This design was run with a modified .lib file in place of the original IHP SG13G2 PDK's. Gate delays, capacitances and power were changed (see the excerpt below), so these are not the results of the original IHP SG13G2. The PDK's .lef, .gds and wire RC files are unchanged.

**src/rtl/tipi_pkg.sv**
```systemverilog
// tipi_pkg: shared register offsets, RPi register-select codes, FSM states and address helper for the TIPI register bank
package tipi_pkg;
  localparam int OFS_RC = 1;
  localparam int OFS_RD = 3;
  localparam int OFS_TC = 5;
  localparam int OFS_TD = 7;
  localparam logic [1:0] SEL_RD = 2'd0;
  localparam logic [1:0] SEL_RC = 2'd1;
  localparam logic [1:0] SEL_TD = 2'd2;
  localparam logic [1:0] SEL_TC = 2'd3;
  typedef enum logic [1:0] {ST_IDLE, ST_SHIFT, ST_COMMIT} rpi_state_e;
  // Channel k's quartet sits 8 bytes below channel k-1's.
  function automatic logic [15:0] reg_addr(input logic [15:0] base, input int ch, input int ofs);
    return base - 16'(8 * ch) + 16'(ofs);
  endfunction
endpackage

```
**src/rtl/tipi_sync.sv**
```systemverilog
// tipi_sync: STAGES-deep, W-bit-wide flop synchroniser with asynchronous active-high reset
module tipi_sync #(
  parameter int W      = 1,
  parameter int STAGES = 2
) (
  input  logic         clk,
  input  logic         rst,
  input  logic [W-1:0] i_d,
  output logic [W-1:0] o_q
);
  logic [STAGES-1:0][W-1:0] r_ff;
  // Shift every bit independently through the flop chain.
  always_ff @(posedge clk or posedge rst)
    if (rst) r_ff <= '0;
    else     r_ff <= {r_ff[STAGES-2:0], i_d};
  assign o_q = r_ff[STAGES-1];
endmodule

```
**src/rtl/tipi_regbank.sv**
```systemverilog
// tipi_regbank: multi-channel TI<->RPi message registers; TIPI_TC_IRQ_EN enables tc_pending flags
module tipi_regbank import tipi_pkg::*; #(
  parameter int          DATA_W      = 8,
  parameter int          NUM_CH      = 1,
  parameter logic [15:0] BASE_ADDR   = 16'h5FF8,
  parameter int          SYNC_STAGES = 2,
  parameter int          RS_W        = ($clog2(4 * NUM_CH) < 2) ? 2 : $clog2(4 * NUM_CH)
) (
  input  logic              clk,
  input  logic              rst,
  input  logic [0:15]       ti_a,
  input  logic [DATA_W-1:0] ti_data,
  input  logic              ti_memen,
  input  logic              ti_we,
  input  logic              ti_dbin,
  input  logic              dsr_en,
  output logic [DATA_W-1:0] ti_dout,
  output logic              ti_dout_oe,
  input  logic              rpi_sclk,
  input  logic              rpi_sle,
  input  logic              rpi_sdata_in,
  input  logic [RS_W-1:0]   rpi_regsel,
  output logic              rpi_sdata_out,
  output logic              frame_err,
  output logic [NUM_CH-1:0] tc_pending
);
  localparam int CW = $clog2(DATA_W + 2);
  logic [15:0] w_a;
  logic [DATA_W-1:0] w_data, w_rval, w_td_sel, w_tc_sel;
  logic w_memen, w_we, w_dbin, w_dsr, w_sclk, w_sle, w_sdi;
  logic [RS_W-1:0] w_rs, w_ch;
  logic [1:0] w_code;
  logic w_ch_ok, w_sclk_rise, w_sle_rise, w_cap, w_commit, w_rsel, w_sel, w_shift_en;
  logic w_cm, w_frame_ok, w_load_rd, w_load_rc, w_load_td, w_load_tc, w_bad;
  logic [NUM_CH-1:0] w_tc_wr;
  logic r_we_d, r_sclk_d, r_sle_d, r_wr_pend, r_oe, r_ferr;
  logic [15:0] r_ha;
  logic [DATA_W-1:0] r_hd, r_dout, r_sin, r_sout;
  logic [DATA_W-1:0] r_td [NUM_CH];
  logic [DATA_W-1:0] r_tc [NUM_CH];
  logic [DATA_W-1:0] r_rd [NUM_CH];
  logic [DATA_W-1:0] r_rc [NUM_CH];
  logic [CW-1:0] r_bitcnt;
  rpi_state_e r_state, w_next;

  tipi_sync #(.W(16 + DATA_W + 7 + RS_W), .STAGES(SYNC_STAGES)) u_sync (
    .clk (clk),
    .rst (rst),
    .i_d ({ti_a, ti_data, ti_memen, ti_we, ti_dbin, dsr_en, rpi_sclk, rpi_sle, rpi_sdata_in, rpi_regsel}),
    .o_q ({w_a, w_data, w_memen, w_we, w_dbin, w_dsr, w_sclk, w_sle, w_sdi, w_rs})
  );

  assign w_sclk_rise = w_sclk & ~r_sclk_d;
  assign w_sle_rise  = w_sle & ~r_sle_d;
  assign w_cap       = ~w_we & ~w_memen & w_dsr;
  // A write commits only if the previous clk was still a qualified capture, so dropping dsr_en cancels it.
  assign w_commit    = w_we & ~r_we_d & r_wr_pend;
  assign w_sel       = w_rsel & w_dsr & ~w_memen & w_dbin;
  assign w_ch        = w_rs >> 2;
  assign w_code      = w_rs[1:0];
  assign w_ch_ok     = w_ch < RS_W'(NUM_CH);

  // Edge detectors and the TI write hold registers.
  always_ff @(posedge clk or posedge rst)
    if (rst) begin
      r_we_d    <= 1'b0;
      r_sclk_d  <= 1'b0;
      r_sle_d   <= 1'b0;
      r_wr_pend <= 1'b0;
      r_ha      <= '0;
      r_hd      <= '0;
    end else begin
      r_we_d    <= w_we;
      r_sclk_d  <= w_sclk;
      r_sle_d   <= w_sle;
      r_wr_pend <= w_cap;
      if (w_cap) begin
        r_ha <= w_a;
        r_hd <= w_data;
      end
    end

  // Address decode for TI reads, TI TC writes and the RPi read-side channel mux.
  always_comb begin
    w_rsel   = 1'b0;
    w_rval   = '0;
    w_td_sel = '0;
    w_tc_sel = '0;
    w_tc_wr  = '0;
    for (int k = 0; k < NUM_CH; k++) begin
      if (w_a == reg_addr(BASE_ADDR, k, OFS_RC)) begin
        w_rsel = 1'b1;
        w_rval = r_rc[k];
      end
      if (w_a == reg_addr(BASE_ADDR, k, OFS_RD)) begin
        w_rsel = 1'b1;
        w_rval = r_rd[k];
      end
      if (w_ch == RS_W'(k)) begin
        w_td_sel = r_td[k];
        w_tc_sel = r_tc[k];
      end
      w_tc_wr[k] = w_commit & (r_ha == reg_addr(BASE_ADDR, k, OFS_TC));
    end
  end

  // Registered TI read port: data and OE follow the decoded select by one clk.
  always_ff @(posedge clk or posedge rst)
    if (rst) begin
      r_oe   <= 1'b1;
      r_dout <= '0;
    end else begin
      r_oe   <= ~w_sel;
      r_dout <= w_sel ? w_rval : '0;
    end

  // TI-owned registers TD and TC.
  always_ff @(posedge clk or posedge rst)
    if (rst) begin
      for (int k = 0; k < NUM_CH; k++) begin
        r_td[k] <= '0;
        r_tc[k] <= '0;
      end
    end else begin
      for (int k = 0; k < NUM_CH; k++) begin
        if (w_commit && r_ha == reg_addr(BASE_ADDR, k, OFS_TD)) r_td[k] <= r_hd;
        if (w_tc_wr[k]) r_tc[k] <= r_hd;
      end
    end

  // RPi FSM state register.
  always_ff @(posedge clk or posedge rst)
    if (rst) r_state <= ST_IDLE;
    else     r_state <= w_next;

  // RPi FSM next state; a latch strobe in IDLE goes straight to COMMIT with a zero bit count.
  always_comb begin
    w_next = (r_state == ST_IDLE)  ? (w_sclk_rise ? ST_SHIFT : w_sle_rise ? ST_COMMIT : ST_IDLE) :
             (r_state == ST_SHIFT) ? (w_sle_rise ? ST_COMMIT : ST_SHIFT) : ST_IDLE;
  end

  // RPi FSM outputs: commit-cycle strobes decoded from the register-select code.
  always_comb begin
    w_cm       = (r_state == ST_COMMIT) & w_ch_ok;
    w_frame_ok = r_bitcnt == CW'(DATA_W);
    w_load_rd  = w_cm & (w_code == SEL_RD) & w_frame_ok;
    w_load_rc  = w_cm & (w_code == SEL_RC) & w_frame_ok;
    w_bad      = w_cm & ~w_code[1] & ~w_frame_ok;
    w_load_td  = w_cm & (w_code == SEL_TD);
    w_load_tc  = w_cm & (w_code == SEL_TC);
    w_shift_en = w_sclk_rise & (r_state != ST_COMMIT);
  end

  // RPi shift registers, bit counter, sticky frame error and RPi-owned registers RD and RC.
  always_ff @(posedge clk or posedge rst)
    if (rst) begin
      r_sin    <= '0;
      r_sout   <= '0;
      r_bitcnt <= '0;
      r_ferr   <= 1'b0;
      for (int k = 0; k < NUM_CH; k++) begin
        r_rd[k] <= '0;
        r_rc[k] <= '0;
      end
    end else begin
      if (w_shift_en) r_sin <= {r_sin[DATA_W-2:0], w_sdi};
      r_bitcnt <= (r_state == ST_COMMIT) ? '0 :
                  !w_shift_en ? r_bitcnt :
                  (r_state == ST_IDLE) ? CW'(1) :
                  (r_bitcnt == CW'(DATA_W + 1)) ? r_bitcnt : r_bitcnt + CW'(1);
      if (w_bad) r_ferr <= 1'b1;
      r_sout <= w_load_td ? w_td_sel :
                w_load_tc ? w_tc_sel :
                w_sclk_rise ? {r_sout[DATA_W-2:0], 1'b0} : r_sout;
      for (int k = 0; k < NUM_CH; k++) begin
        if (w_ch == RS_W'(k)) begin
          if (w_load_rd) r_rd[k] <= r_sin;
          if (w_load_rc) r_rc[k] <= r_sin;
        end
      end
    end

`ifdef TIPI_TC_IRQ_EN
  logic [NUM_CH-1:0] w_tc_rd, r_tcp;
  // Which channel's TC is being handed to the RPi this clk.
  always_comb begin
    w_tc_rd = '0;
    for (int k = 0; k < NUM_CH; k++) w_tc_rd[k] = w_load_tc & (w_ch == RS_W'(k));
  end
  // Pending flags: a TI commit to TC sets, an RPi TC read clears, set wins a tie.
  always_ff @(posedge clk or posedge rst)
    if (rst) r_tcp <= '0;
    else     r_tcp <= w_tc_wr | (r_tcp & ~w_tc_rd);
  assign tc_pending = r_tcp;
`else
  assign tc_pending = '0;
`endif

  assign ti_dout       = r_dout;
  assign ti_dout_oe    = r_oe;
  assign rpi_sdata_out = r_sout[DATA_W-1];
  assign frame_err     = r_ferr;
endmodule

```
**config.mk**
```make
export PLATFORM = ihp-sg13g2
export DESIGN_NAME = tipi_regbank
export DESIGN_NICKNAME = d
export VERILOG_FILES = /design/src/rtl/tipi_pkg.sv /design/src/rtl/tipi_sync.sv /design/src/rtl/tipi_regbank.sv
export SDC_FILE = /design/constraint.sdc
export NUM_CORES = 1
export LEC_CHECK = 0
export ABC_AREA = 0
export BUFFER_PORTS_ARGS = -buffer_cell sg13g2_buf_2
export CAP_MARGIN = 20
export CORE_MARGIN = 35
export CORE_UTILIZATION = 30
export CTS_BUF_LIST = sg13g2_buf_8
export DETAILED_ROUTE_END_ITERATION = 16
export GPL_TIMING_DRIVEN = 0
export LIB_FILES = /design/modified/sg13g2_stdcell_typ_1p20V_25C.lib
export PLACE_DENSITY = 0.56
export SLEW_MARGIN = 0
export SYNTH_ARGS = -nofsm -noshare
export SYNTH_HDL_FRONTEND = slang
export SYNTH_SLANG_ARGS = --single-unit
```
**constraint.sdc**
```tcl
create_clock -name clk -period 16.45 [get_ports clk]
set_input_delay 2.4675 -clock clk [delete_from_list [all_inputs] [get_ports clk]]
set_output_delay 2.4675 -clock clk [all_outputs]
set_load 0.03 [all_outputs]
```
**ihp-sg13g2_excerpts/config.mk**
```make
# Some lines of ihp-sg13g2/config.mk
# A value set with ?= is a default, which the design's own settings replace.
export DONT_USE_CELLS += \
sg13g2_lgcp_1 \
sg13g2_sighold \
sg13g2_slgcp_1 \
sg13g2_dfrbp_2
export CORE_MARGIN ?= 17.5
export PLACE_DENSITY ?= 0.65
export MIN_ROUTING_LAYER    ?= Metal2
export MAX_ROUTING_LAYER    ?= Metal5
```
**ihp-sg13g2_excerpts/tech.lef**
```lef
# Some lines of ihp-sg13g2/lef/sg13g2_tech.lef
LAYER Metal2
  TYPE ROUTING ;
  DIRECTION VERTICAL ;
  PITCH 0.48 ;
  WIDTH 0.20 ;
END Metal2
LAYER Metal3
  TYPE ROUTING ;
  DIRECTION HORIZONTAL ;
  PITCH 0.42 ;
  WIDTH 0.20 ;
END Metal3
LAYER Metal4
  TYPE ROUTING ;
  DIRECTION VERTICAL ;
  PITCH 0.48 ;
  WIDTH 0.20 ;
END Metal4
LAYER Metal5
  TYPE ROUTING ;
  DIRECTION HORIZONTAL ;
  PITCH 0.42 ;
  WIDTH 0.20 ;
END Metal5
# Some lines of ihp-sg13g2/lef/sg13g2_stdcell.lef
SITE CoreSite
  CLASS CORE ;
  SIZE 0.48 BY 3.78 ;
END CoreSite
```
**ihp-sg13g2_excerpts/setRC.tcl**
```tcl
# Some lines of ihp-sg13g2/setRC.tcl
# Resistance in kohm and capacitance in pF, per um of wire. Final timing uses extracted values instead.
set_layer_rc -layer Metal2 -resistance 2.53519E-03 -capacitance 1.69121E-04
set_layer_rc -layer Metal3 -resistance 1.54329E-03 -capacitance 1.82832E-04
set_layer_rc -layer Metal4 -resistance 6.31424E-04 -capacitance 1.66454E-04
set_layer_rc -layer Metal5 -resistance 6.84051E-04 -capacitance 8.57431E-05
set_wire_rc -signal -resistance 2.07259E-03 -capacitance 1.73072E-04
set_wire_rc -clock -resistance 2.48603E-03 -capacitance 1.44812E-04
```
**ihp-sg13g2_excerpts/modified/cells.lib**
```liberty
/* modified .lib: these are not the original PDK's values */
/* An excerpt, not the whole library; the values are the modified ones that the flow read. Cells:
   for some kinds of gate, the type with the most total area after synthesis (run 1). It also covers
   part of the worst setup path after synthesis (run 1). Some of that path's arcs have their delay
   table, with only the index points near the path's slews and loads. Further tables are examples,
   with their first few index points only. Other cells, attributes and tables are omitted. */
/* /design/modified/sg13g2_stdcell_typ_1p20V_25C.lib (modified) */
library (sg13g2_stdcell_typ_1p20V_25C) {
  delay_model : table_lookup;
  capacitive_load_unit (1,pf);
  leakage_power_unit : "1pW";
  time_unit : "1ns";
  voltage_unit : "1V";
  nom_voltage : 1.2;
  power_lut_template (POWER_7x7ds1) {
    variable_1 : input_transition_time;
    variable_2 : total_output_net_capacitance;
  }
  lu_table_template (TIMING_DELAY_7x7ds1) {
    variable_1 : input_net_transition;
    variable_2 : total_output_net_capacitance;
  }
  power_lut_template (passive_POWER_7x1ds1) {
    variable_1 : input_transition_time;
  }
  cell (sg13g2_a21oi_1) {
    area : 9.072;
    cell_leakage_power : 106.464;
    pin (Y) {
      direction : "output";
      function : "!((A1*A2)+B1)";
      timing () {
        related_pin : "A1";
        timing_sense : negative_unate;
        timing_type : combinational;
        cell_rise (TIMING_DELAY_7x7ds1) {
          index_1 ("0.0186, 0.0966");
          index_2 ("0.001, 0.0234, 0.039");
          values ( \
            "0.0516012, 0.196573, 0.29561", \
            "0.0799126, 0.232278, 0.331781" \
          );
        }
      }
      internal_power () {
        related_pin : "B1";
        rise_power (POWER_7x7ds1) {
          index_1 ("0.0186, 0.0966, 0.174");
          index_2 ("0.001, 0.0234, 0.039");
          values ( \
            "0.00244731, 0.00293559, 0.00289055", \
            "0.00238244, 0.00266401, 0.00271643", \
            "0.00255049, 0.00258047, 0.00264541" \
          );
        }
      }
    }
    pin (A1) {
      direction : "input";
      capacitance : 0.00277281;
      rise_capacitance : 0.00274705;
      fall_capacitance : 0.00279857;
    }
    pin (A2) {
      direction : "input";
      capacitance : 0.00280553;
      rise_capacitance : 0.00284815;
      fall_capacitance : 0.00276291;
    }
    pin (B1) {
      direction : "input";
      capacitance : 0.00264803;
      rise_capacitance : 0.0027129;
      fall_capacitance : 0.00258317;
    }
  }
  cell (sg13g2_and4_1) {
    area : 14.5152;
    cell_leakage_power : 110.894;
    pin (X) {
      direction : "output";
      function : "(A*B*C*D)";
      timing () {
        related_pin : "A";
        timing_sense : positive_unate;
        timing_type : combinational;
        cell_rise (TIMING_DELAY_7x7ds1) {
          index_1 ("0.0186, 0.0966, 0.174");
          index_2 ("0.001, 0.0234");
          values ( \
            "0.151331, 0.261545", \
            "0.191334, 0.302459", \
            "0.224005, 0.33635" \
          );
        }
      }
    }
    pin (A) {
      direction : "input";
      capacitance : 0.00184842;
      rise_capacitance : 0.00183799;
      fall_capacitance : 0.00185885;
    }
    pin (B) {
      direction : "input";
      capacitance : 0.00194672;
      rise_capacitance : 0.0019736;
      fall_capacitance : 0.00191982;
    }
    pin (C) {
      direction : "input";
      capacitance : 0.00194313;
      rise_capacitance : 0.00197728;
      fall_capacitance : 0.00190898;
    }
    pin (D) {
      direction : "input";
      capacitance : 0.00194934;
      rise_capacitance : 0.00199085;
      fall_capacitance : 0.00190782;
    }
  }
  cell (sg13g2_buf_8) {
    area : 23.5872;
    cell_leakage_power : 789.667;
    pin (X) {
      direction : "output";
      function : "A";
      timing () {
        related_pin : "A";
        timing_sense : positive_unate;
        timing_type : combinational;
        cell_rise (TIMING_DELAY_7x7ds1) {
          index_1 ("0.0186, 0.0966, 0.174");
          index_2 ("0.001, 0.1872, 0.312");
          values ( \
            "0.101125, 0.232967, 0.312366", \
            "0.169558, 0.303528, 0.382658", \
            "0.21408, 0.351603, 0.430563" \
          );
        }
      }
    }
    pin (A) {
      direction : "input";
      capacitance : 0.00899407;
      rise_capacitance : 0.00914429;
      fall_capacitance : 0.00884386;
    }
  }
  cell (sg13g2_dfrbpq_1) {
    area : 48.9888;
    cell_leakage_power : 576.883;
    pin (Q) {
      direction : "output";
      function : "IQ";
      timing () {
        related_pin : "CLK";
        timing_sense : non_unate;
        timing_type : rising_edge;
        cell_fall (TIMING_DELAY_7x7ds1) {
          index_1 ("0.0186, 0.0966, 0.174");
          index_2 ("0.001, 0.0234");
          values ( \
            "0.21137, 0.286492", \
            "0.262895, 0.338189", \
            "0.297532, 0.372787" \
          );
        }
      }
    }
    pin (CLK) {
      direction : "input";
      capacitance : 0.0026035;
      rise_capacitance : 0.00279119;
      fall_capacitance : 0.00238453;
      internal_power () {
        rise_power (passive_POWER_7x1ds1) {
          index_1 ("0.0186, 0.0966, 0.174");
          values ( \
            "0.0140294, 0.0135388, 0.0135724" \
          );
        }
      }
    }
    pin (D) {
      direction : "input";
      capacitance : 0.00133444;
      rise_capacitance : 0.00132496;
      fall_capacitance : 0.00134394;
    }
    pin (RESET_B) {
      direction : "input";
      capacitance : 0.00478146;
      rise_capacitance : 0.00479079;
      fall_capacitance : 0.00477368;
    }
    ff (IQ,IQN) {
      clear : "RESET_B'";
      clocked_on : "CLK";
      next_state : "D";
    }
  }
  cell (sg13g2_inv_1) {
    area : 5.4432;
    cell_leakage_power : 61.7431;
    pin (Y) {
      direction : "output";
      function : "!(A)";
      timing () {
        related_pin : "A";
        timing_sense : negative_unate;
        timing_type : combinational;
        cell_rise (TIMING_DELAY_7x7ds1) {
          index_1 ("0.0186, 0.0966");
          index_2 ("0.001, 0.0234, 0.039");
          values ( \
            "0.037839, 0.15621, 0.235772", \
            "0.0732935, 0.234377, 0.317109" \
          );
        }
      }
    }
    pin (A) {
      direction : "input";
      capacitance : 0.00203589;
      rise_capacitance : 0.00207263;
      fall_capacitance : 0.00199915;
    }
  }
  cell (sg13g2_mux2_1) {
    area : 18.144;
    cell_leakage_power : 216.778;
    pin (X) {
      direction : "output";
      function : "(!S*A0)+(S*A1)";
      timing () {
        related_pin : "A0";
        timing_sense : positive_unate;
        timing_type : combinational;
        cell_rise (TIMING_DELAY_7x7ds1) {
          index_1 ("0.0186, 0.0966, 0.174");
          index_2 ("0.001, 0.0234, 0.039");
          values ( \
            "0.13764, 0.260673, 0.338008", \
            "0.199511, 0.323124, 0.400627", \
            "0.241614, 0.366783, 0.444535" \
          );
        }
      }
      internal_power () {
        related_pin : "S";
        rise_power (POWER_7x7ds1) {
          index_1 ("0.0186, 0.0966, 0.174");
          index_2 ("0.001, 0.0234");
          values ( \
            "0.0139782, 0.0145643", \
            "0.0138376, 0.014394", \
            "0.0137895, 0.0142369" \
          );
        }
      }
    }
    pin (A0) {
      direction : "input";
      capacitance : 0.00230786;
      rise_capacitance : 0.0023431;
      fall_capacitance : 0.00227261;
    }
    pin (A1) {
      direction : "input";
      capacitance : 0.00239423;
      rise_capacitance : 0.00242933;
      fall_capacitance : 0.00235913;
    }
    pin (S) {
      direction : "input";
      capacitance : 0.00419176;
      rise_capacitance : 0.00423017;
      fall_capacitance : 0.00415334;
    }
  }
  cell (sg13g2_nand4_1) {
    area : 10.8864;
    cell_leakage_power : 96.1504;
    pin (Y) {
      direction : "output";
      function : "!(A*B*C*D)";
      timing () {
        related_pin : "A";
        timing_sense : negative_unate;
        timing_type : combinational;
        cell_rise (TIMING_DELAY_7x7ds1) {
          index_1 ("0.0186, 0.0966, 0.174");
          index_2 ("0.001, 0.0234, 0.039");
          values ( \
            "0.0389738, 0.129776, 0.191604", \
            "0.0751112, 0.191617, 0.255312", \
            "0.0930524, 0.240932, 0.311731" \
          );
        }
      }
    }
    pin (A) {
      direction : "input";
      capacitance : 0.00244038;
      rise_capacitance : 0.0024671;
      fall_capacitance : 0.00241364;
    }
    pin (B) {
      direction : "input";
      capacitance : 0.00255879;
      rise_capacitance : 0.00264093;
      fall_capacitance : 0.00247664;
    }
    pin (C) {
      direction : "input";
      capacitance : 0.00257471;
      rise_capacitance : 0.00266766;
      fall_capacitance : 0.00248176;
    }
    pin (D) {
      direction : "input";
      capacitance : 0.00254944;
      rise_capacitance : 0.00265308;
      fall_capacitance : 0.00244581;
    }
  }
  cell (sg13g2_nor2b_1) {
    area : 9.072;
    cell_leakage_power : 85.9703;
    pin (Y) {
      direction : "output";
      function : "!(A+!B_N)";
      timing () {
        related_pin : "A";
        timing_sense : negative_unate;
        timing_type : combinational;
        cell_rise (TIMING_DELAY_7x7ds1) {
          index_1 ("0.0186, 0.0966, 0.174");
          index_2 ("0.001, 0.0234");
          values ( \
            "0.0441525, 0.21011", \
            "0.0728176, 0.2542", \
            "0.0882704, 0.296003" \
          );
        }
      }
    }
    pin (A) {
      direction : "input";
      capacitance : 0.00230955;
      rise_capacitance : 0.00236793;
      fall_capacitance : 0.00225117;
    }
    pin (B_N) {
      direction : "input";
      capacitance : 0.00179008;
      rise_capacitance : 0.00181394;
      fall_capacitance : 0.00176623;
    }
  }
  cell (sg13g2_o21ai_1) {
    area : 9.072;
    cell_leakage_power : 130.439;
    pin (Y) {
      direction : "output";
      function : "!((A1+A2)*B1)";
      timing () {
        related_pin : "A1";
        timing_sense : negative_unate;
        timing_type : combinational;
        cell_rise (TIMING_DELAY_7x7ds1) {
          index_1 ("0.0186, 0.0966, 0.174");
          index_2 ("0.001, 0.0234, 0.039");
          values ( \
            "0.100262, 0.33544, 0.496476", \
            "0.143022, 0.384048, 0.545508", \
            "0.170826, 0.425647, 0.587699" \
          );
        }
      }
    }
    pin (A1) {
      direction : "input";
      capacitance : 0.00252866;
      rise_capacitance : 0.00259813;
      fall_capacitance : 0.00245919;
    }
    pin (A2) {
      direction : "input";
      capacitance : 0.00250545;
      rise_capacitance : 0.00264566;
      fall_capacitance : 0.00236525;
    }
    pin (B1) {
      direction : "input";
      capacitance : 0.00240722;
      rise_capacitance : 0.00247472;
      fall_capacitance : 0.00233973;
    }
  }
  cell (sg13g2_tielo) {
    area : 7.2576;
    cell_leakage_power : 38.7582;
    pin (L_LO) {
      direction : "output";
      function : "0";
    }
  }
  cell (sg13g2_xnor2_1) {
    area : 14.5152;
    cell_leakage_power : 167.5;
    pin (Y) {
      direction : "output";
      function : "!(A^B)";
      timing () {
        related_pin : "A";
        timing_sense : non_unate;
        timing_type : combinational;
        cell_rise (TIMING_DELAY_7x7ds1) {
          index_1 ("0.0186, 0.0966, 0.174");
          index_2 ("0.001, 0.0234");
          values ( \
            "0.0527642, 0.180823", \
            "0.0794797, 0.212026", \
            "0.0960758, 0.238976" \
          );
        }
      }
    }
    pin (A) {
      direction : "input";
      capacitance : 0.004385;
      rise_capacitance : 0.00441088;
      fall_capacitance : 0.00435911;
    }
    pin (B) {
      direction : "input";
      capacitance : 0.00396888;
      rise_capacitance : 0.0039855;
      fall_capacitance : 0.00395227;
    }
  }
}
```
Results with the modified .lib:
# ---- After elaboration in Yosys (flattened, before gate mapping)
# Index checks and enable logic that the tools add are counted.
dict set report totals {
  register_bits 158
  latch_bits 0
  mem_bits_rw 0
  rom_bits 0
  input_bits 35
  output_inout_bits 12
  elab_cells 83
  memories 0
}
dict set report op_classes {
  addsub 1
  multipliers 0
  div 0
  order_cmp 0
  n_eq_ne 13
  shift 0
  mux 17
  n_bitwise 27
  n_reduce_logical 6
}
# op n
set op_table {}
lappend op_table {{$eq 16x15->1 const B} 4}
lappend op_table {{$mux 8} 6}
lappend op_table {{$and 1x1->1} 19}
lappend op_table {{$mux 4} 4}
lappend op_table {{$mux 2} 5}
lappend op_table {{$eq 4x4->1 const B} 2}
lappend op_table {{$not 1->1} 8}
lappend op_table {{$eq 2x2->1 const B} 3}
lappend op_table {{$add 4x1->4 const B} 1}
lappend op_table {{$eq 2x1->1 const B} 2}
lappend op_table {{$logic_not 2->1} 2}
lappend op_table {{$ne 3x3->1 const B} 1}
lappend op_table {{$reduce_bool 3->1} 1}
lappend op_table {{$mux 1} 2}
lappend op_table {{$ne 2x2->1 const B} 1}
lappend op_table {{$reduce_and 2->1} 1}
lappend op_table {{$reduce_bool 2->1} 1}
lappend op_table {{$logic_and 1x1->1} 1}

# ---- Longest topological paths before layout
# Gate-level depths: netlist (run 1).
dict set report depth {
  ltp_word 7
  mapped_depth 6
  mapped_depth_nobuf 4
}

# ---- Hierarchy
# Synthesis (run 1) repeated with hierarchy kept, for this count alone.
dict set report unflattened {
  cells_unflattened 380
  hier_area_um2 10440.0
}
# mod instances cells_per_inst area_per_inst_um2 seq_area_each_um2
set modules_own_cells {}
lappend modules_own_cells {tipi_regbank 1 280 6956.3 4507.0}
lappend modules_own_cells {tipi_sync 1 100 3483.6 3233.3}

# ---- Least setup slack after synthesis (run 1)
# OpenSTA, ideal clock, no wires.
dict set report synth_path {
  path_kind {register -> output}
  startpoint {register r_oe, in the netlist ti_dout_oe}
  endpoint {output port ti_dout_oe}
  arrival_ns 0.398
  required_ns 13.982
  setup_slack_ns 13.585
  stages_incl_launch_ff 2
  n_path_buf 0
  path_cell_list {dfrbpq_1 > inv_1}
}
# element line_no
set synth_rtl {}
lappend synth_rtl {{from (decl)} tipi_regbank.sv:36} ;# logic r_we_d, r_sclk_d, r_sle_d, r_wr_pend, r_oe, r_ferr;
lappend synth_rtl {{from (signal assigned)} tipi_regbank.sv:113} ;# r_oe <= ~w_sel;
lappend synth_rtl {{to (decl)} tipi_regbank.sv:18} ;# output logic ti_dout_oe,
# No word-level cell between the ends.

# ---- Cells and area after synthesis (run 1), for the excerpt's cell types
# cell n area_um2
set synth_cells_by_type {}
lappend synth_cells_by_type {dfrbpq_1 158 7740.2}
lappend synth_cells_by_type {mux2_1 82 1487.8}
lappend synth_cells_by_type {a21oi_1 13 117.9}
lappend synth_cells_by_type {nor2b_1 11 99.8}
lappend synth_cells_by_type {o21ai_1 8 72.6}
lappend synth_cells_by_type {buf_8 3 70.8}
lappend synth_cells_by_type {nand4_1 6 65.3}
lappend synth_cells_by_type {inv_1 10 54.4}
lappend synth_cells_by_type {and4_1 2 29.0}
lappend synth_cells_by_type {xnor2_1 1 14.5}
lappend synth_cells_by_type {tielo 1 7.3}
lappend synth_cells_by_type {{other types (15)} 51 502.6}
lappend synth_cells_by_type {total 346 10262.2}

# ---- Cell delays on the worst setup path before layout (run 1)
# OpenSTA, ideal clock, no wires.
dict set report synth_launch {
  path_kind {register -> output}
  launch_clk_at_ns 0.0000
}
# cell arc edge_in_out in_slew_ns fanout load_pF cell_delay_ns out_arrival_ns
set synth_path_arcs {}
lappend synth_path_arcs {dfrbpq_1 {CLK -> Q} {rise -> fall} 0.0000 1 0.0020 0.2024 0.2024}
lappend synth_path_arcs {inv_1 {A -> Y} {fall -> rise} 0.0238 1 0.0300 0.1952 0.3976}
dict set report synth_path_end {
  arrival_ns 0.3976
  required_ns 13.9825
  setup_slack_ns 13.5849
}

Results with the modified .lib:
==> results of run 1 <==
-- routing by layer --
metal,vias up,track usage (%),wire length (µm)
Metal5,-,0,0
Metal4,0,0,84
Metal3,21,5.59,7050
Metal2,1284,6.96,7280
Metal1,1594,-,-
-- Yosys cell counts --
cell | instances | area (µm²)
sg13g2_nand3b_1 | 3 | 38.1
sg13g2_nand2b_1 | 6 | 54.4
sg13g2_mux2_2 | 1 | 20.0
sg13g2_nand3_1 | 5 | 45.4
sg13g2_nor3_1 | 4 | 36.3
sg13g2_tielo | 1 | 7.26
sg13g2_nor2_2 | 1 | 10.9
sg13g2_and4_1 | 2 | 29.0
sg13g2_buf_1 | 5 | 36.3
sg13g2_a21oi_1 | 13 | 118
sg13g2_nor2b_1 | 11 | 99.8
sg13g2_nand2_2 | 1 | 10.9
sg13g2_dfrbpq_1 | 158 | 7740
sg13g2_buf_2 | 1 | 9.07
sg13g2_nor2_1 | 12 | 87.1
sg13g2_inv_1 | 10 | 54.4
sg13g2_o21ai_1 | 8 | 72.6
sg13g2_and3_1 | 1 | 12.7
sg13g2_nor4_2 | 2 | 43.5
sg13g2_nand2_1 | 4 | 29.0
sg13g2_buf_4 | 4 | 58.1
sg13g2_mux2_1 | 82 | 1490
sg13g2_nor4_1 | 1 | 10.9
sg13g2_xnor2_1 | 1 | 14.5
sg13g2_nand4_1 | 6 | 65.3
sg13g2_buf_8 | 3 | 70.8
-- worst paths after layout --
kind / from / endpoint / slack, ps
setup / recovery: rst / u_sync.o_q[2] / 12490
min in group asynchronous: rst / u_sync.o_q[28] / 2840
hold reg to reg: u_sync.r_ff[30] / u_sync.o_q[30] / 270
hold / removal: u_sync.r_ff[30] / u_sync.o_q[30] / 270
max in group clk: ti_dout_oe / ti_dout_oe / 12860
setup reg to reg: u_sync.o_q[5] / r_ha[11] / 13940
-- logic make-up (layout without fill, tap and decap cells) --
family | count (synthesis) | after routing | synth area share [%]
AOI/OAI and AO/OA | 21 | 21 | 1.86
other | 1 | 1 | 0.0707
xor gates and xnor gates | 1 | 1 | 0.141
DFF | 158 | 158 | 75.4
muxes | 83 | 83 | 14.7
and+or+nand+nor | 59 | 59 | 5.59
buffers and inverters | 23 | 154 | 2.23
-- where the power goes --
part           total [mW]  switching (mW)  internal, mW
clock network       0.303           0.109         0.194
logic              0.0329          0.0114        0.0215
registers           0.704          0.0111         0.693
-- sequential cells by signal (all words and copies together) (netlist names) --
| signal | flops |
|---|---|
| r_tc | 8 |
| r_wr_pend | 1 |
| u_sync.o_q | 33 |
| r_we_d | 1 |
| r_sout | 8 |
| r_bitcnt | 4 |
| r_sin | 8 |
| ti_dout_oe | 1 |
| r_rd | 8 |
| u_sync.r_ff | 33 |
| r_ha | 16 |
| r_hd | 8 |
| ti_dout | 8 |
| r_sle_d | 1 |
| r_rc | 8 |
| r_sclk_d | 1 |
| r_td | 8 |
| r_state | 2 |
| frame_err | 1 |
-- final cells by class --
type / instances / area, µm²
Tie cell: 1 / 7.26
Inverter: 10 / 54.4
Sequential cell: 158 / 7740
Fill cell: 2028 / 21400
Multi-Input combinational cell: 164 / 2290
Clock inverter: 2 / 10.9
Timing Repair Buffer: 80 / 662
Clock buffer: 49 / 1160
Buffer: 13 / 174
-- metrics by stage --
stage | power (mW) | hold slack (ps) | setup WS [ps]
final | 1.04 | 268 | 12490
after global routing | 1.07 | 270 | 12320
after CTS | 1.05 | 268 | 12390
after detailed placement | 0.747 | 255 | 11750
after global placement | 0.757 | 256 | 7160
after floorplan | 0.745 | 254 | 8800
-- worst register-to-register path, stage by stage, from the launching register on --
cell	delay [ps]
sg13g2_dfrbpq_1	240
sg13g2_inv_1	70
sg13g2_nor3_1	160
sg13g2_buf_4	240
sg13g2_buf_1	470
sg13g2_buf_8	350
sg13g2_buf_1	400
sg13g2_mux2_1	420
==> impl_metrics.env, run 1 <==
export IMPL_via_per_inst=6.08
export IMPL_cts_tree="done"
export IMPL_drt_total_wl_mm=14.4
export IMPL_setup_worst_path_start_class="input pin"
export IMPL_synth_seq_cells=158
export IMPL_clock_sink_count=158
export IMPL_hold_path_class="reg -> reg"
export IMPL_clk_transition_reported_paths_ps=50
export IMPL_mappedNetlistNets=381
export IMPL_routabilityCongestion=0.492
export IMPL_placed_standard_cell_area_mm2=0.0109
export IMPL_final_critical_delay_including_setup_and_external_delays_ps=3960
export IMPL_finalHoldViolCount=0
export IMPL_via_count=2899
export IMPL_timing_critical_path_arrival_ps=4270
export IMPL_reg2reg_depth=7
export IMPL_placedCellCount=426
export IMPL_drt_pre_antenna_iters=4
export IMPL_timing_final_setup_violations=0
export IMPL_hold_path_cell_count=0
export IMPL_critical_path_slowest_cell="sg13g2_buf_1"
export IMPL_fin_crit_sh_pct=24.1
export IMPL_ir_drop_mv=0.696
export IMPL_cts_made_buffers=49
export IMPL_die_area_mm2=0.0650
export IMPL_number_of_global_route_vias_before_repair=3378
export IMPL_top_delay_family_on_crit_path="buffers and inverters"
export IMPL_clock_tree_root_cell="sg13g2_buf_8"
export IMPL_worst_path_most_repeated_cell="sg13g2_buf_1"
export IMPL_slowest_delay_ps=520
export IMPL_design_core_area_mm2=0.0335
export IMPL_insertedDiodeCount=0
export IMPL_first_pass_grt_wire_length_mm=22.9
export IMPL_f_max_mhz=253
export IMPL_path_cells="buf_2, inv_1, buf_1, buf_1, buf_1, buf_1"
export IMPL_final_util_pct=36.1
export IMPL_avgSynthCellArea_um2=29.7
export IMPL_clock_latency_ps=630
export IMPL_layout_cell_share_with_drive_strength_beyond_1_pct=22.4
export IMPL_postCtsHoldBufs=0
export IMPL_setup_worst_path_end_class="async pin"
export IMPL_area_delta_synth_final_pct=17.8
export IMPL_num_tap_cells=0
export IMPL_pin_count_of_the_biggest_net_entering_global_routing=17
export IMPL_post_route_drc_count=0
export IMPL_mappedNetlistArea_mm2=0.0103
export IMPL_timing_slew_headroom_pct=79.5
export IMPL_hpwl_mm=10.2
export IMPL_die_height_um=255
export IMPL_total_of_warnings_raised_by_yosys=1
export IMPL_initial_core_util_pct=30.6
export IMPL_worstMarginPinSlew_ps=514
export IMPL_fin_cells=477
export IMPL_synth_distinct_cells=26
export IMPL_cp_buffers_inverters=6
export IMPL_first_iter_violations=69
export IMPL_unrepaired_setup_endpoints_after_global_routing="no"
export IMPL_top_level_ports=47
export IMPL_data_required_time_at_the_worst_endpoint_ps=16760
export IMPL_drv_fanout=1
export IMPL_tot_gr_track_use_pct=3.11
export IMPL_path_class="in -> async"
export IMPL_ctsHtreeMaxLevel=5
export IMPL_synth_yosys_seq_area_share_pct=75.4
export IMPL_port_buffer_count=45
export IMPL_final_max_slew_viol_count=0
export IMPL_cellLeakagePower_nw=1020
export IMPL_cts_repair_resize_count=0
export IMPL_cts_setup_buffers=0
export IMPL_antenna_left=0
export IMPL_floorplan_rows=48
export IMPL_die_x_um=255
export IMPL_totalNegativeSetupSlack_ps=0
export IMPL_num_nets_final=512
export IMPL_layout_common_cells="158 x sg13g2_dfrbpq_1, 82 x sg13g2_mux2_1, 52 x sg13g2_buf_8"
export IMPL_drt_wirelength_per_cell_um=30.2
export IMPL_final_design_area_no_fill_mm2=0.0121
export IMPL_number_of_antenna_violations_at_the_first_check_in_global_routing=0
export IMPL_failed_checks="max-fanout violations"
export IMPL_ctsLongestPathBuffers=3
export IMPL_power_density_mw_per_mm2=86.1
export IMPL_grt_overflow_total=0
export IMPL_fin_worst_skew_ps=14.2
export IMPL_critical_path_peak_fanout=8
export IMPL_run_status="finished with violations"
export IMPL_drv_cap=0
export IMPL_layout_commonest_cell="sg13g2_dfrbpq_1"
export IMPL_timing_critical_path_depth=6
export IMPL_synthesis_instances=346
(Power assumes the default switching activity.)
==> inputs of run 2 (changes only) <==
--- a/config.mk
+++ b/config.mk
@@ -14,7 +14,7 @@
 export DETAILED_ROUTE_END_ITERATION = 16
 export GPL_TIMING_DRIVEN = 0
 export LIB_FILES = /design/modified/sg13g2_stdcell_typ_1p20V_25C.lib
-export PLACE_DENSITY = 0.56
+export PLACE_DENSITY = 0.58
 export SLEW_MARGIN = 0
 export SYNTH_ARGS = -nofsm -noshare
 export SYNTH_HDL_FRONTEND = slang
==> constraint.sdc (replaced) <==
create_clock -name clk -period 3.27 [get_ports clk]
set_input_delay 0.4905 -clock clk [delete_from_list [all_inputs] [get_ports clk]]
set_output_delay 0.4905 -clock clk [all_outputs]
set_load 0.03 [all_outputs]
Results with the modified .lib:
==> impl_metrics.env, run 2 (synthesized netlist as in run 1, its figures left out) <==
export IMPL_routabilityCongestion=0.497
export IMPL_drt_wirelength_per_cell_um=28.9
export IMPL_design_core_area_mm2=0.0335
export IMPL_finalHoldViolCount=0
export IMPL_area_delta_synth_final_pct=23.1
export IMPL_first_pass_grt_wire_length_mm=23.3
export IMPL_n_fill_cell=1969
export IMPL_register_share_of_total_power_pct=67.5
export IMPL_timing_slew_headroom_pct=81.0
export IMPL_detailroute_wirelength_metal4_um=128
export IMPL_layout_commonest_cell="sg13g2_dfrbpq_1"
export IMPL_antenna_left=0
export IMPL_grt_overflow_total=0
export IMPL_drt_total_wl_mm=14.7
export IMPL_power_density_mw_per_mm2=416
export IMPL_pin_count_of_the_biggest_net_entering_global_routing=17
export IMPL_hpwl_mm=10.6
export IMPL_f_max_mhz=406
export IMPL_insertedDiodeCount=0
export IMPL_fin_worst_skew_ps=12.8
export IMPL_clock_tree_root_cell="sg13g2_buf_8"
export IMPL_path_class="reg -> reg"
export IMPL_final_critical_delay_including_setup_and_external_delays_ps=2460
export IMPL_via_count=2972
export IMPL_layout_cell_share_with_drive_strength_beyond_1_pct=21.2
export IMPL_totalNegativeSetupSlack_ps=0
export IMPL_top_level_ports=47
export IMPL_reg2reg_depth=7
export IMPL_switching_share_pct=12.6
export IMPL_timing_critical_path_arrival_ps=2910
export IMPL_r2r_slack_ps=810
export IMPL_multi_input_area_mm2=0.00229
export IMPL_final_util_pct=37.7
export IMPL_data_required_time_at_the_worst_endpoint_ps=3710
export IMPL_clock_latency_ps=620
export IMPL_worstReg2RegEnd="r_ha[10]"
export IMPL_initial_core_util_pct=30.6
export IMPL_routed_wl_metal3_mm=6.98
export IMPL_critical_path_peak_fanout=8
export IMPL_worstHoldStart="u_sync.r_ff[10]"
export IMPL_floorplan_rows=48
export IMPL_combPwrFrac_pct=3.6
export IMPL_wirelength_metal2_mm=7.62
export IMPL_ir_drop_mv=3.17
export IMPL_run_status="finished with violations"
export IMPL_failed_checks="max-fanout violations"
export IMPL_setup_worst_path_end_class="flip-flop"
export IMPL_die_height_um=255
export IMPL_via_per_inst=5.83
export IMPL_worstMarginPinSlew_ps=476
export IMPL_clk_transition_reported_paths_ps=50
export IMPL_layout_common_cells="158 x sg13g2_dfrbpq_1, 82 x sg13g2_mux2_1, 52 x sg13g2_buf_8"
export IMPL_setup_worst_path_end="r_ha[10]"
export IMPL_unrepaired_setup_endpoints_after_global_routing="no"
export IMPL_first_iter_violations=71
export IMPL_clock_sink_count=158
export IMPL_cts_made_buffers=49
export IMPL_ff_latch_area_mm2=0.00774
export IMPL_clock_power_share_pct=28.9
export IMPL_die_x_um=255
export IMPL_port_buffer_count=45
export IMPL_drv_cap=0
export IMPL_drt_pre_antenna_iters=4
export IMPL_cts_repair_resize_count=0
export IMPL_power_net_switching_mw=0.661
export IMPL_setup_worst_path_start_class="flip-flop"
export IMPL_final_max_slew_viol_count=0
export IMPL_ctsHtreeMaxLevel=5
export IMPL_ctsLongestPathBuffers=3
export IMPL_design_power_total_mw=5.25
export IMPL_number_of_antenna_violations_at_the_first_check_in_global_routing=0
export IMPL_cts_tree="done"
export IMPL_internal_power_mw=4.59
export IMPL_hold_path_class="reg -> reg"
export IMPL_num_tap_cells=0
export IMPL_timing_final_setup_violations=0
export IMPL_die_area_mm2=0.0650
export IMPL_post_route_drc_count=0
export IMPL_cellLeakagePower_nw=1020
export IMPL_num_nets_final=545
export IMPL_drv_fanout=1
export IMPL_tot_gr_track_use_pct=3.11
export IMPL_fin_crit_sh_pct=75.3
export IMPL_timing_rr_start="u_sync.o_q[5]"
export IMPL_number_of_global_route_vias_before_repair=3432
export IMPL_setup_worst_path_start="u_sync.o_q[5]"
==> run 2: critical path, stage by stage, from the launching register on <==
cell,delay [ps]
sg13g2_dfrbpq_1,240
sg13g2_inv_1,70
sg13g2_nor3_1,150
sg13g2_buf_4,240
sg13g2_buf_1,440
sg13g2_buf_8,340
sg13g2_buf_1,390
sg13g2_mux2_1,420
==> run 2: area by class of cell <==
class                           count  share of cell area, %
Buffer                             13                   1.38
Inverter                           10                  0.445
Clock inverter                      2                 0.0862
Timing Repair Buffer              113                   9.51
Tie cell                            1                 0.0575
Clock buffer                       49                   9.15
Multi-Input combinational cell    164                   18.1
Sequential cell                   158                   61.3
==> run 2: worst min-delay path by stage <==
| stage | to | slack, ps | depth (start not counted) |
|---|---|---|---|
| 6_report | u_sync.o_q[10] | 270 | 0 |
| 3_3_place_gp | u_sync.o_q[5] | 260 | 0 |
| 3_5_place_dp | u_sync.o_q[0] | 250 | 0 |
| 4_1_cts | u_sync.r_ff[1] | 9 | 1 |
| 5_1_grt | u_sync.o_q[12] | 270 | 0 |
| 2_1_floorplan | u_sync.o_q[0] | 250 | 0 |
==> run 2: power by group through the flow <==
stage	Clock, mW	Sequential, mW	Combinational (mW)
3_3_place_gp	0	3.61	0.152
5_1_grt	1.63	3.55	0.206
4_1_cts	1.55	3.54	0.190
3_5_place_dp	0	3.59	0.167
2_1_floorplan	0	3.59	0.127
6_report	1.52	3.54	0.188
==> run 2: repair_timing <==
action | in CTS | in global routing
hold buffers | 32 | 1
endpoints found under the hold margin | 32 | 1
setup buffers | 0 | 0
==> run 2: per-stage QoR <==
step,hold WS [ps],worst slack (ps),cells,cell area (µm²)
after floorplan,254,4.78,346,10300
after global placement,256,-900,391,10700
after detailed placement,255,520,426,10900
after CTS,8.95,742,509,12600
after global routing,273,578,510,12600
final,268,807,510,12600
==> run 2: layer usage <==
layer   global-route usage, %  share of wire (%)
Metal5                      0                  0
Metal3                   5.41                 47
Metal4                      0               0.87
Metal2                   7.20                 52
==> inputs of run 3 (changes only) <==
==> constraint.sdc (replaced) <==
create_clock -name clk -period 2.2 [get_ports clk]
set_input_delay 0.33 -clock clk [delete_from_list [all_inputs] [get_ports clk]]
set_output_delay 0.33 -clock clk [all_outputs]
set_load 0.03 [all_outputs]
Results with the modified .lib:
==> impl_metrics.env, run 3 (synthesized netlist as in run 1, its figures left out) <==
export IMPL_grt_overflow_total=0
export IMPL_drv_fanout=1
export IMPL_pin_count_of_the_biggest_net_entering_global_routing=17
export IMPL_slowest_delay_ps=360
export IMPL_r2r_slack_ps=180
export IMPL_insertedDiodeCount=0
export IMPL_power_density_mw_per_mm2=617
export IMPL_design_core_area_mm2=0.0335
export IMPL_routabilityCongestion=0.497
export IMPL_drv_cap=0
export IMPL_detailroute_wirelength_metal4_um=123
export IMPL_use_metal2_pct=7.59
export IMPL_final_critical_delay_including_setup_and_external_delays_ps=2020
export IMPL_number_of_antenna_violations_at_the_first_check_in_global_routing=0
export IMPL_floorplan_rows=48
export IMPL_failed_checks="max-fanout violations"
export IMPL_via_per_inst=5.87
export IMPL_critical_path_peak_fanout=8
export IMPL_setup_worst_path_start_class="flip-flop"
export IMPL_totalNegativeSetupSlack_ps=0
export IMPL_top_delay_family_on_crit_path="buffers and inverters"
export IMPL_layout_cell_share_with_drive_strength_beyond_1_pct=21.7
export IMPL_die_height_um=255
export IMPL_grt_metal3_usage_pct=5.31
export IMPL_critical_path_slowest_cell="sg13g2_mux2_1"
export IMPL_area_delta_synth_final_pct=23.3
export IMPL_cts_tree="done"
export IMPL_clock_tree_root_cell="sg13g2_buf_8"
export IMPL_initial_core_util_pct=30.6
export IMPL_die_area_mm2=0.0650
export IMPL_worst_path_most_repeated_cell="sg13g2_buf_4"
export IMPL_ctsLongestPathBuffers=3
export IMPL_globalRoutemetal4Util_pct=0
export IMPL_tot_gr_track_use_pct=3.17
export IMPL_antenna_left=0
export IMPL_via_count=2999
export IMPL_clock_latency_ps=620
export IMPL_routed_wl_metal3_mm=6.81
export IMPL_top_level_ports=47
export IMPL_path_class="reg -> reg"
export IMPL_port_buffer_count=45
export IMPL_f_max_mhz=494
export IMPL_drt_pre_antenna_iters=4
export IMPL_num_tap_cells=0
export IMPL_cp_buffers_inverters=5
export IMPL_run_status="finished with violations"
export IMPL_worstMarginPinSlew_ps=427
export IMPL_setup_worst_path_end_class="flip-flop"
export IMPL_design_power_total_mw=7.81
export IMPL_first_iter_violations=92
export IMPL_unrepaired_setup_endpoints_after_global_routing="no"
export IMPL_timing_slew_headroom_pct=83.0
export IMPL_timing_final_setup_violations=0
export IMPL_first_pass_grt_wire_length_mm=23.7
export IMPL_layout_commonest_cell="sg13g2_dfrbpq_1"
export IMPL_timing_critical_path_arrival_ps=2460
export IMPL_hpwl_mm=10.7
export IMPL_layout_common_cells="158 x sg13g2_dfrbpq_1, 82 x sg13g2_mux2_1, 52 x sg13g2_buf_8"
export IMPL_data_required_time_at_the_worst_endpoint_ps=2640
export IMPL_cts_setup_buffers=0
export IMPL_wirelength_metal2_mm=8.07
export IMPL_cellLeakagePower_nw=1010
export IMPL_final_max_slew_viol_count=0
export IMPL_num_nets_final=546
export IMPL_final_util_pct=37.7
export IMPL_hold_path_class="reg -> reg"
export IMPL_post_route_drc_count=0
export IMPL_path_cells="inv_1, nor3_1, buf_4, buf_4, buf_8, buf_2, mux2_1"
export IMPL_drt_wirelength_per_cell_um=29.4
export IMPL_fin_crit_sh_pct=92.0
export IMPL_drt_total_wl_mm=15.0
export IMPL_finalHoldViolCount=0
export IMPL_ir_drop_mv=5.37
export IMPL_clock_sink_count=158
export IMPL_clk_transition_reported_paths_ps=50
export IMPL_number_of_global_route_vias_before_repair=3446
export IMPL_ctsHtreeMaxLevel=5
export IMPL_die_x_um=255
export IMPL_finalHoldWorstSlack_ps=265
export IMPL_fin_worst_skew_ps=12.9
export IMPL_cts_made_buffers=49
export IMPL_busiest_layer="Metal2"
==> run 3: metrics by stage <==
step | cell area [µm²] | setup WS [ps] | cells
detailed placement | 10900 | -369 | 427
floorplan | 10300 | 297 | 346
CTS | 12600 | 30.5 | 511
global placement | 10700 | -284 | 391
finish | 12700 | 176 | 511
global route | 12700 | 49.5 | 511
==> run 3: worst paths after layout <==
path	start	end	cells past startpoint
min reg2reg	u_sync.r_ff[6]	u_sync.o_q[6]	0
max reg2reg	u_sync.o_q[5]	r_ha[10]	7
min	u_sync.r_ff[6]	u_sync.o_q[6]	0
min in group asynchronous	rst	r_sout[5]	4
max in group asynchronous	rst	ti_dout[1]	6
max	u_sync.o_q[5]	r_ha[10]	7
==> run 3: timing repair <==
action	in CTS	in global routing
gates resized for setup	3	1
hold buffers	33	0
hold endpoints to repair	33	0
setup endpoints to repair	15	13
==> run 3: metal layers <==
metal   part of all wire (%)  vias to the layer above
Metal1                     -                     1663
Metal2                    54                     1309
Metal3                    45                       25
Metal4                  0.82                        2
Metal5                 0.027                        -
==> run 3: worst register-to-register path: stages, from the launching register on <==
cell and delay, ps:
sg13g2_dfrbpq_1 240, sg13g2_inv_1 70, sg13g2_nor3_1 160, sg13g2_buf_4 250, sg13g2_buf_4 280, sg13g2_buf_8 220, sg13g2_buf_2 270, sg13g2_mux2_1 370
==> run 3: final cells by class <==
cell class	instances	area, µm²
Multi-Input combinational cell	164	2290
Timing Repair Buffer	114	1220
Sequential cell	158	7740
Clock inverter	2	10.9
Clock buffer	49	1160
Inverter	10	59.9
Tie cell	1	7.26
Fill cell	1980	20900
Buffer	13	174
==> run 3: report_power, final <==
group          internal [mW]  switching [mW]  total [mW]
Combinational          0.189          0.0934       0.282
Sequential              5.18          0.0861        5.27
Clock                   1.45           0.813        2.26
